--- config.mk ---
export PLATFORM = asap7
export DESIGN_NAME = iprf_pend_scoreboard
export DESIGN_NICKNAME = d
export VERILOG_FILES = /design/src/rtl/iprf_pend_scoreboard_pkg.sv /design/src/rtl/pend_popcnt.sv /design/src/rtl/iprf_pend_scoreboard.sv
export SDC_FILE = /design/constraint.sdc
export NUM_CORES = 1
export LEC_CHECK = 0
export BUFFER_PORTS_ARGS = -buffer_cell BUFx2_ASAP7_75t_R
export CAP_MARGIN = 10
export CORE_ASPECT_RATIO = 0.5
export CORE_MARGIN = 1.2
export CORE_UTILIZATION = 60
export CORNER = WC
export CTS_CLUSTER_SIZE = 16
export DETAILED_ROUTE_END_ITERATION = 8
export GPL_TIMING_DRIVEN = 0
export PLACE_DENSITY_LB_ADDON = 0.12
export SLEW_MARGIN = 0
export SYNTH_ARGS = -nofsm -noshare
export SYNTH_HDL_FRONTEND = slang
export SYNTH_SLANG_ARGS = --single-unit
export TNS_END_PERCENT = 100
--- constraint.sdc ---
# times in ps, capacitances in fF
create_clock -name clk -period 1890 [get_ports clk]
set_input_delay 94.5 -clock clk [delete_from_list [all_inputs] [get_ports clk]]
set_output_delay 94.5 -clock clk [all_outputs]
set_load 1 [all_outputs]
--- src/rtl/iprf_pend_scoreboard_pkg.sv ---
// Common IPRF definitions shared by the rename-stage pending scoreboard.
// Holds the register-file sizing, the physical register index type and the write packet type.
package iprf_pend_scoreboard_pkg;

    localparam int IPRF_NUM_ENTS   = 64;
    localparam int IPRF_NUM_WRITES = 4;
    localparam int IPRF_PREG_W     = $clog2(IPRF_NUM_ENTS);

    typedef logic [IPRF_PREG_W-1:0] t_preg_idx;

    typedef struct packed {
        t_preg_idx pdst;
    } t_prf_wr_pkt;

endpackage

--- src/rtl/pend_popcnt.sv ---
// Parameterized population count of an N-bit vector.
module pend_popcnt #(
    parameter int N = 64,
    parameter int W = $clog2(N + 1)
) (
    input  logic [N-1:0] vec,
    output logic [W-1:0] cnt
);

    always_comb begin
        // NOTE: every always_comb output gets a default first so no path can infer a latch.
        cnt = '0;
        for (int i = 0; i < N; i++) begin
            cnt = cnt + W'(vec[i]);
        end
    end

endmodule

--- src/rtl/iprf_pend_scoreboard.sv ---
// Per-preg pending scoreboard feeding psrc1_pend/psrc2_pend of the rename packet.
// Optional macro IPRF_PEND_SB_BYPASS_EN: lookups also clear sources hit by a same-cycle IPRF write.
module iprf_pend_scoreboard
    import iprf_pend_scoreboard_pkg::*;
#(
    parameter int NUM_PREGS = IPRF_NUM_ENTS,
    parameter int NUM_WR    = IPRF_NUM_WRITES,
    parameter int PREG_W    = $clog2(NUM_PREGS)
) (
    input  logic              clk,
    input  logic              reset_n,
    input  logic              rn_alloc_en,
    input  logic [PREG_W-1:0] rn_alloc_pdst,
    input  logic [PREG_W-1:0] rn_psrc1,
    input  logic [PREG_W-1:0] rn_psrc2,
    output logic              rn_psrc1_pend,
    output logic              rn_psrc2_pend,
    input  logic [NUM_WR-1:0] iprf_wr_en_ro0,
    input  t_prf_wr_pkt       iprf_wr_pkt_ro0 [NUM_WR],
    input  logic              flush_en,
    input  logic [NUM_PREGS-1:0] flush_clr_vec,
    output logic [PREG_W:0]   pend_cnt,
    output logic              pend_sat
);

    logic [NUM_PREGS-1:0] pend_q;
    logic [NUM_PREGS-1:0] pend_d;
    logic [NUM_PREGS-1:0] wr_clr;
    logic [NUM_PREGS-1:0] flush_clr;
    logic [PREG_W:0]      cnt_d;
    logic                 sat_d;

    always_comb begin
        wr_clr = '0;
        for (int w = 0; w < NUM_WR; w++) begin
            if (iprf_wr_en_ro0[w]) begin
                wr_clr[iprf_wr_pkt_ro0[w].pdst] = 1'b1;
            end
        end
        flush_clr = flush_en ? flush_clr_vec : '0;

        // Alloc is applied last so it wins over a same-cycle write or flush clear.
        pend_d = pend_q & ~wr_clr & ~flush_clr;
        if (rn_alloc_en) begin
            pend_d[rn_alloc_pdst] = 1'b1;
        end
        pend_d[0] = 1'b0;
    end

    pend_popcnt #(
        .N (NUM_PREGS),
        .W (PREG_W + 1)
    ) u_popcnt (
        .vec (pend_d),
        .cnt (cnt_d)
    );

    assign sat_d = &pend_d[NUM_PREGS-1:1];

    // NOTE: sequential state uses non-blocking assignments; the whole flop vector resets, it is not a RAM.
    always_ff @(posedge clk or negedge reset_n) begin
        if (!reset_n) begin
            pend_q   <= '0;
            pend_cnt <= '0;
            pend_sat <= 1'b0;
        end else begin
            pend_q   <= pend_d;
            pend_cnt <= cnt_d;
            pend_sat <= sat_d;
        end
    end

`ifdef IPRF_PEND_SB_BYPASS_EN
    assign rn_psrc1_pend = pend_q[rn_psrc1] & ~wr_clr[rn_psrc1] & (rn_psrc1 != '0);
    assign rn_psrc2_pend = pend_q[rn_psrc2] & ~wr_clr[rn_psrc2] & (rn_psrc2 != '0);
`else
    assign rn_psrc1_pend = pend_q[rn_psrc1] & (rn_psrc1 != '0);
    assign rn_psrc2_pend = pend_q[rn_psrc2] & (rn_psrc2 != '0);
`endif

    a_alloc_not_zero: assert property (@(posedge clk) disable iff (!reset_n)
        rn_alloc_en |-> rn_alloc_pdst != '0);

    // A pending preg may only be re-allocated when the same cycle's write or flush frees it.
    a_alloc_not_pending: assert property (@(posedge clk) disable iff (!reset_n)
        rn_alloc_en |-> !(pend_q[rn_alloc_pdst] & ~wr_clr[rn_alloc_pdst] & ~flush_clr[rn_alloc_pdst]));

    for (genvar w = 0; w < NUM_WR; w++) begin : g_wr_chk
        a_wr_to_pending: assert property (@(posedge clk) disable iff (!reset_n)
            iprf_wr_en_ro0[w] |-> (pend_q[iprf_wr_pkt_ro0[w].pdst] ||
                                   (rn_alloc_en && rn_alloc_pdst == iprf_wr_pkt_ro0[w].pdst)));
    end

endmodule

---- Yosys cells after proc, flatten, opt, wreduce, memory -nomap -nowiden ----
Index checks and enable logic that the tools add are counted.
word-level totals
  flip-flop bits (word level) ............. 71
  input bits .............................. 114
  output and inout port bits .............. 10
  logic and storage cells ................. 115
cells by class
  add/subtract/negate cells ............... 62
  magnitude comparators ................... 12
  muxes and demuxes ....................... 20
  bitwise logic cells ..................... 10
  reduce and logical (&&, ||, !) cells .... 8
operator list
  kind                number
  $add 7x1->7         61
  $mux 64             6
  $or 64x64->64       4
  $and 64x64->64      2
  $not 64->64         2
  $reduce_and 63->1   1
  $lt 6x7->1 const B  7
  $demux 1 s6         5
  $ge 6x1->1 const B  5
  $bmux 1 s6          2
  $reduce_bool 6->1   2
  $mux 1              7
  $logic_and 1x1->1   5
  $add 1x1->2         1
  $and 1x1->1         2

---- Longest topological paths before layout ----
Gate-level depths: netlist of the first run.
  depth after elaboration ................. 78
  mapped depth ............................ 29
  gate-level depth less buffers ........... 28

---- Cells and area by module ----
From an unflattened synthesis of the first run, not the netlist that was laid out.
unflattened totals
  cells, all modules ...................... 1022
  area, all modules ....................... 123.318 µm²
by module, submodules not included
  module                times used  cells an instance  area each (µm²)  sequential area each (µm²)
  iprf_pend_scoreboard  1           803                100.631          26.915
  pend_popcnt           1           219                22.686           0.000

---- Least setup slack after synthesis of the first run ----
Ideal clock, no wire load.
  path kind ............................... in2reg
  start ................................... input iprf_wr_pkt_ro0[19] in the netlist's numbering
  end ..................................... register pend_cnt[4]
  setup time .............................. 34.2 ps
  data arrival time ....................... 1405.2 ps
  data required time ...................... 1855.8 ps
  path slack .............................. 450.6 ps
  stages .................................. 29
  buffers on the path ..................... 2
  cells stage by stage .................... BUFx4f INVx4 OR4x1 OA222x2 AO32x1 BUFx3 XNOR2x2 FAx1 FAx1 INVx1 FAx1 INVx1 FAx1 INVx1 FAx1 INVx1 FAx1 INVx1 FAx1 INVx1 FAx1 INVx1 AND2x2 FAx1 MAJx2 OR4x1 INVx1 AO221x1 XOR2x2
on the way
  cells in the longest elaborated chain, start to end .. 78
  elaborated cells between the ends (all ways) .. 79
  those cells by class .................... add/sub (62); order compare (2); mux (7); bitwise (7); reduce/logical (1)
RTL lines
  what                                                                   line                        source
  start: declaration                                                     iprf_pend_scoreboard.sv:19  input t_prf_wr_pkt iprf_wr_pkt_ro0 [NUM_WR],
  $lt 6x7->1 (not written as such) / $ge 6x1->1 (equally long branches)  iprf_pend_scoreboard.sv:37  wr_clr[iprf_wr_pkt_ro0[w].pdst] = 1'b1;
  $logic_and 1x1->1 (not written as such)                                iprf_pend_scoreboard.sv:37
  $mux 1 (not written as such)                                           iprf_pend_scoreboard.sv:37
  $demux 1 s6 (*)                                                        iprf_pend_scoreboard.sv:37
  $mux 64 (*)                                                            iprf_pend_scoreboard.sv:36  if (iprf_wr_en_ro0[w]) begin
  $or 64x64->64 (no line)                                                -
  $mux 64 (*)                                                            iprf_pend_scoreboard.sv:36
  $or 64x64->64 (no line)                                                -
  (+3 left out)                                                          -
  $not 64->64 (*)                                                        iprf_pend_scoreboard.sv:43  pend_d = pend_q & ~wr_clr & ~flush_clr;
  $and 64x64->64 (*) (2 in a row)                                        iprf_pend_scoreboard.sv:43
  $or 64x64->64 (no line)                                                -
  $mux 64 (*)                                                            iprf_pend_scoreboard.sv:44  if (rn_alloc_en) begin
  via pend_d[2]                                                          iprf_pend_scoreboard.sv:27  logic [NUM_PREGS-1:0] pend_d;
  $add 1x1->2 (*)                                                        pend_popcnt.sv:14           cnt = cnt + W'(vec[i]);
  $add 7x1->7 (*) (61 in a row)                                          pend_popcnt.sv:14
  via cnt_d[4]                                                           iprf_pend_scoreboard.sv:30  logic [PREG_W:0] cnt_d;
  end signal: assignment                                                 iprf_pend_scoreboard.sv:68  pend_cnt <= cnt_d;
  end: declaration                                                       iprf_pend_scoreboard.sv:22  output logic [PREG_W:0] pend_cnt,
Mark *: on every way through the listed nets, which the timed path passes. The rest lies on a longest branch.

---- Final worst setup path of the first run ----
  start ................................... input iprf_wr_pkt_ro0[8] in the netlist's numbering
  end ..................................... register pend_cnt[4]
on the way
  elaborated cells between the ends (all ways) .. 76
  those cells by class .................... add/sub (62); order compare (2); mux (5); bitwise (6); reduce/logical (1)
RTL lines
  what                                                                   line
  $lt 6x7->1 (not written as such) / $ge 6x1->1 (equally long branches)  iprf_pend_scoreboard.sv:37
  $logic_and 1x1->1 (not written as such)                                iprf_pend_scoreboard.sv:37
  $mux 1 (not written as such)                                           iprf_pend_scoreboard.sv:37
  $demux 1 s6 (*)                                                        iprf_pend_scoreboard.sv:37
  $or 64x64->64 (no line) (*)                                            -
  $mux 64 (*)                                                            iprf_pend_scoreboard.sv:36
  $or 64x64->64 (no line)                                                -
  $mux 64 (*)                                                            iprf_pend_scoreboard.sv:36
  $not 64->64 (*)                                                        iprf_pend_scoreboard.sv:43
  $and 64x64->64 (*) (2 in a row)                                        iprf_pend_scoreboard.sv:43
  $or 64x64->64 (no line)                                                -
  $mux 64 (*)                                                            iprf_pend_scoreboard.sv:44
  via pend_d[43]                                                         iprf_pend_scoreboard.sv:27
  $add 7x1->7 (*) (21 in a row)                                          pend_popcnt.sv:14
  via cnt_d[4]                                                           iprf_pend_scoreboard.sv:30
Marked as above.

==> run_results.csv, run 1 <==
group,metric,value,unit
floorplanning,row_count,36,
sta,skew,8.01,ps
synthesis,synth_top_cell_area_share,21.7,%
min_path,hold_path.class,"input port to async pin",
synthesis,ys_ff_latch,70,
sta,rsz0062_at_grt,"no",
routing,wire_per_inst,3.40,µm
floorplanning,die-area,282,µm²
finish,final_cell_count_no_fill,1273,
sta,setup_viol,0,
clock_tree,cts_buffer_depth,2,
synthesis,yosysSeqAreaShare,21.7,%
critical_path,startpoint_type,"input port",
critical_path,crit_required,1957,ps
synthesis,synthXorXnorAreaFrac,2.23,%
pwr,fin_total_pwr,104,µW
finish,nets,1363,
synthesis,yosysUniqueCellTypes,47,
synthesis,synth_top_area_cell,"DFFASRHQNx1",
synthesis,async_flop_share,100,%
sta,worst_pin_slew,247,ps
synthesis,ys_top_cells_by_area,"DFFASRHQNx1 22%, FAx1 8.7%, INVx1 6.6%",
critical_path,cp.arrival,1621,ps
clock_tree,cts.clk_slew.worst_paths,38,ps
pwr,peakVddDrop,0.458,mV
floorplanning,fp.dieW,22.6,µm
routing,drc,0,
placed_design,io_buffer_count,100,
finish,final_layout_size_suffix_gt1_share,32.2,%
grt,grt_pass1_wl,6090,µm
clock_tree,cts-resized-gates,0,
finish,post-route-util,70.1,%
synthesis,syn_inst,1014,
routing,postRouteAntennaNets,0,
sta,fin_crit,1554,ps
pwr,p_leak,1.53,µW
floorplanning,io_pins,124,
synthesis,synth_compound_area_share,31.0,%
finish,antennaDiodeCount,0,
routing,wl,4330,µm
clock_tree,clk-insertion-delay-late,98,ps
synthesis,synth_top_flop_cell,"DFFASRHQNx1",
placed_design,place_congestion,0.760,
routing,drt_iter0_drc,569,
floorplanning,floorplan.initialDensity,62.5,%
floorplanning,die_h,12.5,µm
routing,viasPerCell,9.50,
sta,period_share,82.2,%
sta,maxSlewHeadroom,22.8,%
placed_design,dp_cells,1257,
sta,hold_viol,0,
placed_design,place_ws,266,ps
synthesis,ys.warnings.count,1,
sta,tns,0,ps
floorplanning,core_area,196,µm²
flow_run,drv_cap,0,
sta,fmax,644,MHz
clock_tree,cts_setup_buffers,0,
clock_tree,clock-sinks,70,
critical_path,cp-end-kind,"flip-flop",
placed_design,dpl.hpwl,3520,µm
grt,track_usage,18.1,%
finish,syn_to_final_growth,12.2,%
synthesis,synth_fa_ha_area_share,9.00,%
pwr,power_density,759,nW/µm²
synthesis,mappedNetlistArea,122,µm²
grt,overflow,0,
grt,first_global_vias,10425,
synthesis,synth_most_common_cell,"INVx1",
sta,setup_ws,336,ps
clock_tree,cts_max_level,3,
grt,grt_max_degree,33,
routing,drtPass1Iterations,6,
critical_path,cpMaxStageDelayCell,"FAx1",
clock_tree,cts_tree,"done",
clock_tree,numCtsBuffers,9,
critical_path,cp_common_cell,"INVx1",
clock_tree,clockRootBuffer,"BUFx4",
synthesis,avgSynthCellArea,0.121,µm²
sta,drv_slew,0,
synthesis,synth-simple-area-share,23.6,%
synthesis,synth_common_cells,"185 x INVx1, 70 x DFFASRHQNx1, 66 x NAND2x1",
status,run_status,"finished, final reports clean",
finish,n_fill_cell,1075,
routing,vias,12094,
critical_path,cp_max_fo,10,
critical_path,crit_type,"input port to flip-flop",
critical_path,max_stage_delay,124,ps
synthesis,synth_comb_area_leader,"compound AO/OA/AOI/OAI gates",
layer usage:
layer,track usage (%),part of all wire (%),wire [µm]
M7,0.168,0.046,2
M6,0,0.90,39
M5,5.49,6.2,269
M4,13.4,25,1090
M3,32.5,41,1790
M2,38.3,26,1140
final timing paths:
path                                     from     endpoint  slack [ps]  cells after the start
max                        iprf_wr_pkt_ro0[8]  pend_cnt[4]         336                     30
min reg2reg                         pend_q[4]    pend_q[4]         130                      2
min                                   reset_n  pend_cnt[4]          23                      2
max in group asynchronous             reset_n   pend_q[47]        1718                      4
max reg2reg                        pend_q[45]  pend_cnt[4]         408                     26
min in group clk             rn_alloc_pdst[0]    pend_q[4]          62                      3
through the flow:
stage,area (µm²),hold WS [ps]
floorplan,125,66.3
global placement,135,130
detailed placement,135,113
CTS,137,2.80
global route,137,20.8
finish,137,22.6
cells in the final DEF, fill, tap and decap left out, drive strengths merged:
master	instances
DFFASRHQN	70
AND4	43
NOR2	48
AO211	2
AO32	20
AO21	63
MAJ	3
INV	199
BUF	183
AOI21	18
AND5	4
OR4	16
TIEHI	70
OAI21	1
OA211	64
TIELO	1
AO22	10
OR5	2
XOR2	5
XNOR2	12
FA	52
AND3	53
AND2	5
AO222	32
NAND2	70
AOI221	1
OA21	9
OR3	54
OAI22	1
OR2	14
AOI22	5
OA222	25
AO221	45
NOR3	1
sequential cells by signal (all words and copies together), names as in the netlist:
| register | count |
|---|---|
| pend_cnt | 6 |
| pend_q | 63 |
| pend_sat | 1 |
power by group:
group / leakage (µW) / internal (µW) / switching, µW
clock network: 0.0325 / 12.6 / 13.8
registers: 0.129 / 22.3 / 1.44
logic: 1.36 / 22.1 / 30.3
total: 1.53 / 57.1 / 45.5
cells by family after synthesis:
group	count (synthesis)
adders and majority gates	55
other	2
AOI/OAI and AO/OA	296
and+or+nand+nor	310
buffers and inverters	264
DFF	70
xor gates and xnor gates	17
worst max-delay path, delay by kind of cell:
| kind | cells | cell delay, ps |
|---|---|---|
| buffers and inverters | 12 | 350 |
| xor gates and xnor gates | 1 | 52 |
| AOI/OAI and AO/OA | 3 | 170 |
| adders and majority gates | 10 | 761 |
| and+or+nand+nor | 4 | 187 |
cell type report:
| type | instances | area, µm² | share of cell area (%) |
|---|---|---|---|
| clock inverters | 3 | 0.292 | 0.213 |
| repair buffers | 103 | 7.96 | 5.80 |
| clock buffers | 12 | 1.53 | 1.12 |
| multi-input cells | 678 | 80.4 | 58.6 |
| flip-flops and latches | 70 | 26.5 | 19.3 |
| plain buffers | 68 | 6.46 | 4.71 |
| tie cells | 71 | 3.11 | 2.26 |
| well taps | 72 | 2.10 | 1.53 |
| inverters | 196 | 8.78 | 6.40 |
timing repair:
item / 4_1_cts / 5_1_grt
hold endpoints to repair: 0 / 2
endpoints found under the setup margin: 0 / 0
hold buffers: 0 / 1
(Power assumes the default switching activity.)
==> run 2, diff against run 1 <==
- clock period: 1890 -> 1545 ps (I/O delays scaled with it)
==> run_results.csv, run 2 (synthesis results as in run 1) <==
group,metric,value,unit
sta,fin_crit,1501,ps
routing,vias,11931,
pwr,power_density,937,nW/µm²
finish,seqCellArea,26.5,µm²
sta,worst_pin_slew,240,ps
sta,skew,8.00,ps
critical_path,crit_type,"input port to flip-flop",
sta,maxSlewHeadroom,24.9,%
sta,setup_viol,0,
routing,drtPass1Iterations,4,
critical_path,startpoint_type,"input port",
finish,reg.largest.list,"pend_q x63, pend_cnt x6, pend_sat x1",
sta,period_share,97.2,%
clock_tree,cts_buffer_depth,2,
critical_path,max_stage_delay,119,ps
placed_design,place_congestion,0.760,
flow_run,drv_cap,0,
critical_path,cp-end-kind,"flip-flop",
finish,regMostFlops,"pend_q",
routing,wire_per_inst,3.39,µm
finish,final_cell_mix,"185 x INVx1, 137 x BUFx2, 70 x DFFASRHQNx1, 70 x TIEHIx1, 66 x NAND2x1",
routing,drc,0,
critical_path,cp.arrival,1568,ps
finish,n_fill_cell,1073,
grt,first_global_vias,10425,
grt,overflow,0,
sta,drv_slew,0,
pwr,p_leak,1.53,µW
critical_path,crit_buf_inv,9,
critical_path,cpLargestDelayFamily,"adder cells",
placed_design,dpl.hpwl,3520,µm
floorplanning,core_area,196,µm²
finish,nets,1364,
finish,syn_to_final_growth,12.3,%
sta,fmax,666,MHz
finish,antennaDiodeCount,0,
finish,post-route-util,70.1,%
floorplanning,die-area,282,µm²
routing,wl,4320,µm
critical_path,cpMaxStageDelayCell,"FAx1",
finish,multi_input_area,80.4,µm²
clock_tree,cts.clk_slew.worst_paths,37,ps
grt,grt_max_degree,33,
grt,grt_pass1_wl,6090,µm
clock_tree,clockRootBuffer,"BUFx4",
routing,viasPerCell,9.36,
floorplanning,die_h,12.5,µm
routing,postRouteAntennaNets,0,
placed_design,place_ws,-62.0,ps
critical_path,cp_max_fo,10,
placed_design,io_buffer_count,100,
clock_tree,cts_max_level,3,
clock_tree,clk-insertion-delay-late,98,ps
routing,drt_iter0_drc,592,
floorplanning,fp.dieW,22.6,µm
critical_path,crit_required,1611,ps
sta,setup_ws,43.9,ps
floorplanning,io_pins,124,
grt,track_usage,18.1,%
finish,final_common_cell,"INVx1",
pwr,peakVddDrop,0.699,mV
clock_tree,clock-sinks,70,
floorplanning,row_count,36,
clock_tree,cts_tree,"done",
status,run_status,"finished, final reports clean",
sta,hold_viol,0,
finish,final_layout_size_suffix_gt1_share,32.4,%
min_path,hold_path.class,"input port to async pin",
floorplanning,floorplan.initialDensity,62.5,%
clock_tree,numCtsBuffers,9,
finish,largest_register_ff_count,63,
run 2: cell types whose count changed in the layout (fill, tap and decap cells not counted), sizes merged:
cell	before	now
BUF	183	184
run 2: metrics by stage:
stage	setup TNS (ps)	hold WS, ps	area, µm²	total power (µW)	cells
floorplan	0	49.0	125	80.0	1083
global placement	-79.1	130	135	92.6	1255
detailed placement	-131	95.5	135	94.1	1257
CTS	0	8.33	137	125	1273
global route	-1.55	3.57	137	132	1274
finish	0	6.35	137	129	1274
run 2: repair_timing:
item / CTS / global route
setup buffers: 0 / 1
gates resized for setup: 0 / 1
hold buffers: 1 / 0
endpoints found under the hold margin: 20 / 0
setup endpoints to repair: 0 / 2
run 2: final cells by class:
| type | instances | area share, % |
|---|---|---|
| tie cells | 71 | 2.26 |
| flip-flops and latches | 70 | 19.3 |
| repair buffers | 104 | 5.86 |
| clock buffers | 12 | 1.12 |
| multi-input cells | 678 | 58.6 |
| plain buffers | 68 | 4.71 |
| clock inverters | 3 | 0.212 |
| inverters | 196 | 6.39 |
| well taps | 72 | 1.53 |
run 2: worst reg2reg max path, stage delays in order, from the launching register on:
cell and delay (ps):
DFFASRHQNx1 120, AO221x1 57, INVx1 13, AO22x1 51, FAx1 88, INVx1 29, FAx1 39, INVx1 32
FAx1 112, INVx1 29, FAx1 102, INVx1 46, FAx1 71, INVx1 32, FAx1 82, INVx1 37
FAx1 63, INVx1 28, FAx1 119, OR2x2 59, AO21x1 34, OA21x2 25, OA211x2 63, NOR2x1 29
MAJx2 40, AO211x2 38
run 2: worst paths after layout:
check	from	end	slack (ps)	cells after the start
worst min register to register	pend_q[4]	pend_q[4]	132	2
max in group asynchronous	reset_n	pend_q[47]	1392	4
worst min-delay path	reset_n	pend_cnt[4]	6	2
worst max-delay path	iprf_wr_pkt_ro0[7]	pend_cnt[5]	44	28
min in group clk	rn_alloc_pdst[1]	pend_q[4]	47	3
worst max register to register	pend_q[33]	pend_cnt[5]	83	25
run 2: power by group:
| part | internal (µW) | total, µW | leakage, µW | switching, µW |
|---|---|---|---|---|
| Combinational | 28.1 | 66.9 | 1.37 | 37.4 |
| Sequential | 27.3 | 29.2 | 0.129 | 1.77 |
| Clock | 15.5 | 32.5 | 0.0325 | 17.0 |
run 2: routing by layer:
| layer | global-route usage (%) | vias up | share of wire [%] | wire (µm) |
|---|---|---|---|---|
| M7 | 0.168 | - | 0.14 | 6 |
| M5 | 5.49 | 41 | 6.1 | 265 |
| M2 | 38.3 | 6086 | 27 | 1160 |
| M3 | 32.5 | 1574 | 41 | 1790 |
| M4 | 13.4 | 324 | 25 | 1060 |
| M6 | 0 | 6 | 0.65 | 28 |
| M1 | - | 3900 | - | - |
==> run 3, diff against run 2 <==
- REMOVE_ABC_BUFFERS: not set -> 1
==> run_results.csv, run 3 (synthesis results as in run 1) <==
group,metric,value,unit
status,run_status,"finished, final reports clean",
finish,antennaDiodeCount,0,
clock_tree,cts_max_level,3,
min_path,hold_path.class,"input port to async pin",
routing,drc,0,
sta,setup_ws,57.0,ps
finish,regMostFlops,"pend_q",
clock_tree,cts.clk_slew.worst_paths,36,ps
critical_path,cp_max_fo,11,
sta,setup_viol,0,
placed_design,dpl.hpwl,3380,µm
critical_path,crit_buf_inv,12,
routing,drt_iter0_drc,533,
finish,largest_register_ff_count,63,
grt,track_usage,17.4,%
sta,period_share,96.3,%
grt,first_global_vias,10198,
pwr,peakVddDrop,0.522,mV
sta,hold_viol,0,
sta,drv_slew,0,
flow_run,drv_cap,0,
clock_tree,cts_buffer_depth,2,
clock_tree,clockRootBuffer,"BUFx4",
routing,wire_per_inst,3.37,µm
critical_path,r2r_cells,27,
placed_design,place_area,131,µm²
floorplanning,die_h,12.5,µm
critical_path,cpMaxStageDelayCell,"AND4x1",
critical_path,r2r_end,"pend_cnt[4]",
placed_design,dp_cells,1213,
critical_path,cp-end-kind,"flip-flop",
grt,grt_pass1_wl,5880,µm
sta,fmax,672,MHz
routing,drtPass1Iterations,6,
routing,postRouteAntennaNets,0,
sta,worst_pin_slew,245,ps
routing,wl_m3,1710,µm
routing,viasPerCell,9.47,
placed_design,place_ws,-70.6,ps
clock_tree,clock-sinks,70,
finish,nets,1321,
critical_path,crit_required,1610,ps
pwr,power_density,907,nW/µm²
critical_path,cp.arrival,1553,ps
clock_tree,clk-insertion-delay-late,96,ps
sta,fin_crit,1488,ps
sta,rsz0062_at_grt,"no",
finish,design_area,133,µm²
placed_design,place_congestion,0.737,
sta,holdWs,4.84,ps
floorplanning,io_pins,124,
sta,maxSlewHeadroom,23.4,%
clock_tree,cts_tree,"done",
critical_path,rr_startpoint,"pend_q[45]",
critical_path,max_stage_delay,98,ps
critical_path,crit_type,"input port to flip-flop",
critical_path,r2r_setup_slack,99,ps
routing,vias,11663,
finish,n_fill_cell,1136,
grt,overflow,0,
finish,syn_to_final_growth,8.76,%
floorplanning,fp.dieW,22.6,µm
floorplanning,floorplan.initialDensity,62.5,%
finish,reg.largest.list,"pend_q x63, pend_cnt x6, pend_sat x1",
finish,final_cell_count_no_fill,1231,
routing,wl_m4,1120,µm
floorplanning,row_count,36,
clock_tree,numCtsBuffers,9,
placed_design,io_buffer_count,121,
floorplanning,die-area,282,µm²
finish,final_cell_mix,"185 x INVx1, 119 x BUFx2, 70 x DFFASRHQNx1, 70 x TIEHIx1, 66 x NAND2x1",
routing,wl_m2,1070,µm
floorplanning,core_area,196,µm²
critical_path,cp_common_cell,"INVx1",
grt,grt_max_degree,42,
pwr,p_leak,1.42,µW
sta,skew,6.49,ps
critical_path,startpoint_type,"input port",
routing,wl,4150,µm
pwr,fin_total_pwr,121,µW
critical_path,cpLargestDelayFamily,"adder cells",
finish,final_layout_size_suffix_gt1_share,29.9,%
finish,final_common_cell,"INVx1",
==> run 3: cell types whose count changed in the layout (fill, tap and decap cells not counted), moves of 4 or more <==
cell / previous run / this run
BUFx2: 137 / 119
BUFx6f: 13 / 0
INVx3: 1 / 6
BUFx4f: 4 / 0
BUFx3: 15 / 5
==> run 3: layer usage <==
layer | global-route usage (%) | up-vias | share of wire (%)
M6 | 0 | 2 | 0.58
M5 | 4.52 | 34 | 5.3
M7 | 0 | - | 0.024
M1 | - | 3815 | -
M4 | 14.7 | 308 | 27
M3 | 30.5 | 1587 | 41
M2 | 36.5 | 5917 | 26
==> run 3: layout make-up <==
type	instances	area (µm²)	area share, %
multi-input combinational	678	80.4	60.5
tie	71	3.11	2.34
timing repair buffer	129	10.7	8.01
tap	72	2.10	1.58
sequential	70	26.5	20.0
clock buffer	9	0.919	0.691
clock inverter	6	0.467	0.351
inverter	196	8.78	6.60
==> run 3: repair_timing <==
action / 4_1_cts / 5_1_grt
gates resized for setup: 0 / 1
hold endpoints to repair: 18 / 0
hold buffers: 1 / 0
setup buffers: 0 / 2
setup endpoints to repair: 0 / 2
==> run 3: how the worst max path moves through the flow <==
| stage | from | to | slack, ps | cells past startpoint |
|---|---|---|---|---|
| 2_1_floorplan | iprf_wr_en_ro0[1] | pend_cnt[4] | 159 | 27 |
| 3_3_place_gp | flush_en | pend_cnt[4] | -83 | 26 |
| 3_5_place_dp | iprf_wr_pkt_ro0[7] | pend_cnt[4] | -71 | 29 |
| 4_1_cts | iprf_wr_pkt_ro0[7] | pend_cnt[4] | 20 | 29 |
| 5_1_grt | iprf_wr_pkt_ro0[7] | pend_cnt[4] | 11 | 30 |
| 6_report | iprf_wr_pkt_ro0[8] | pend_cnt[4] | 57 | 30 |
==> run 3: metrics by stage <==
step,util (%),TNS [ps]
floorplan,-,0
global placement,66.3,-197
detailed placement,67.1,-153
CTS,67.8,0
global route,67.9,0
finish,67.9,0
==> run 3: power by group <==
group	switching [µW]	total (µW)	internal, µW
registers	1.67	29.1	27.3
clock network	16.1	25.7	9.60
logic	36.7	65.7	27.7
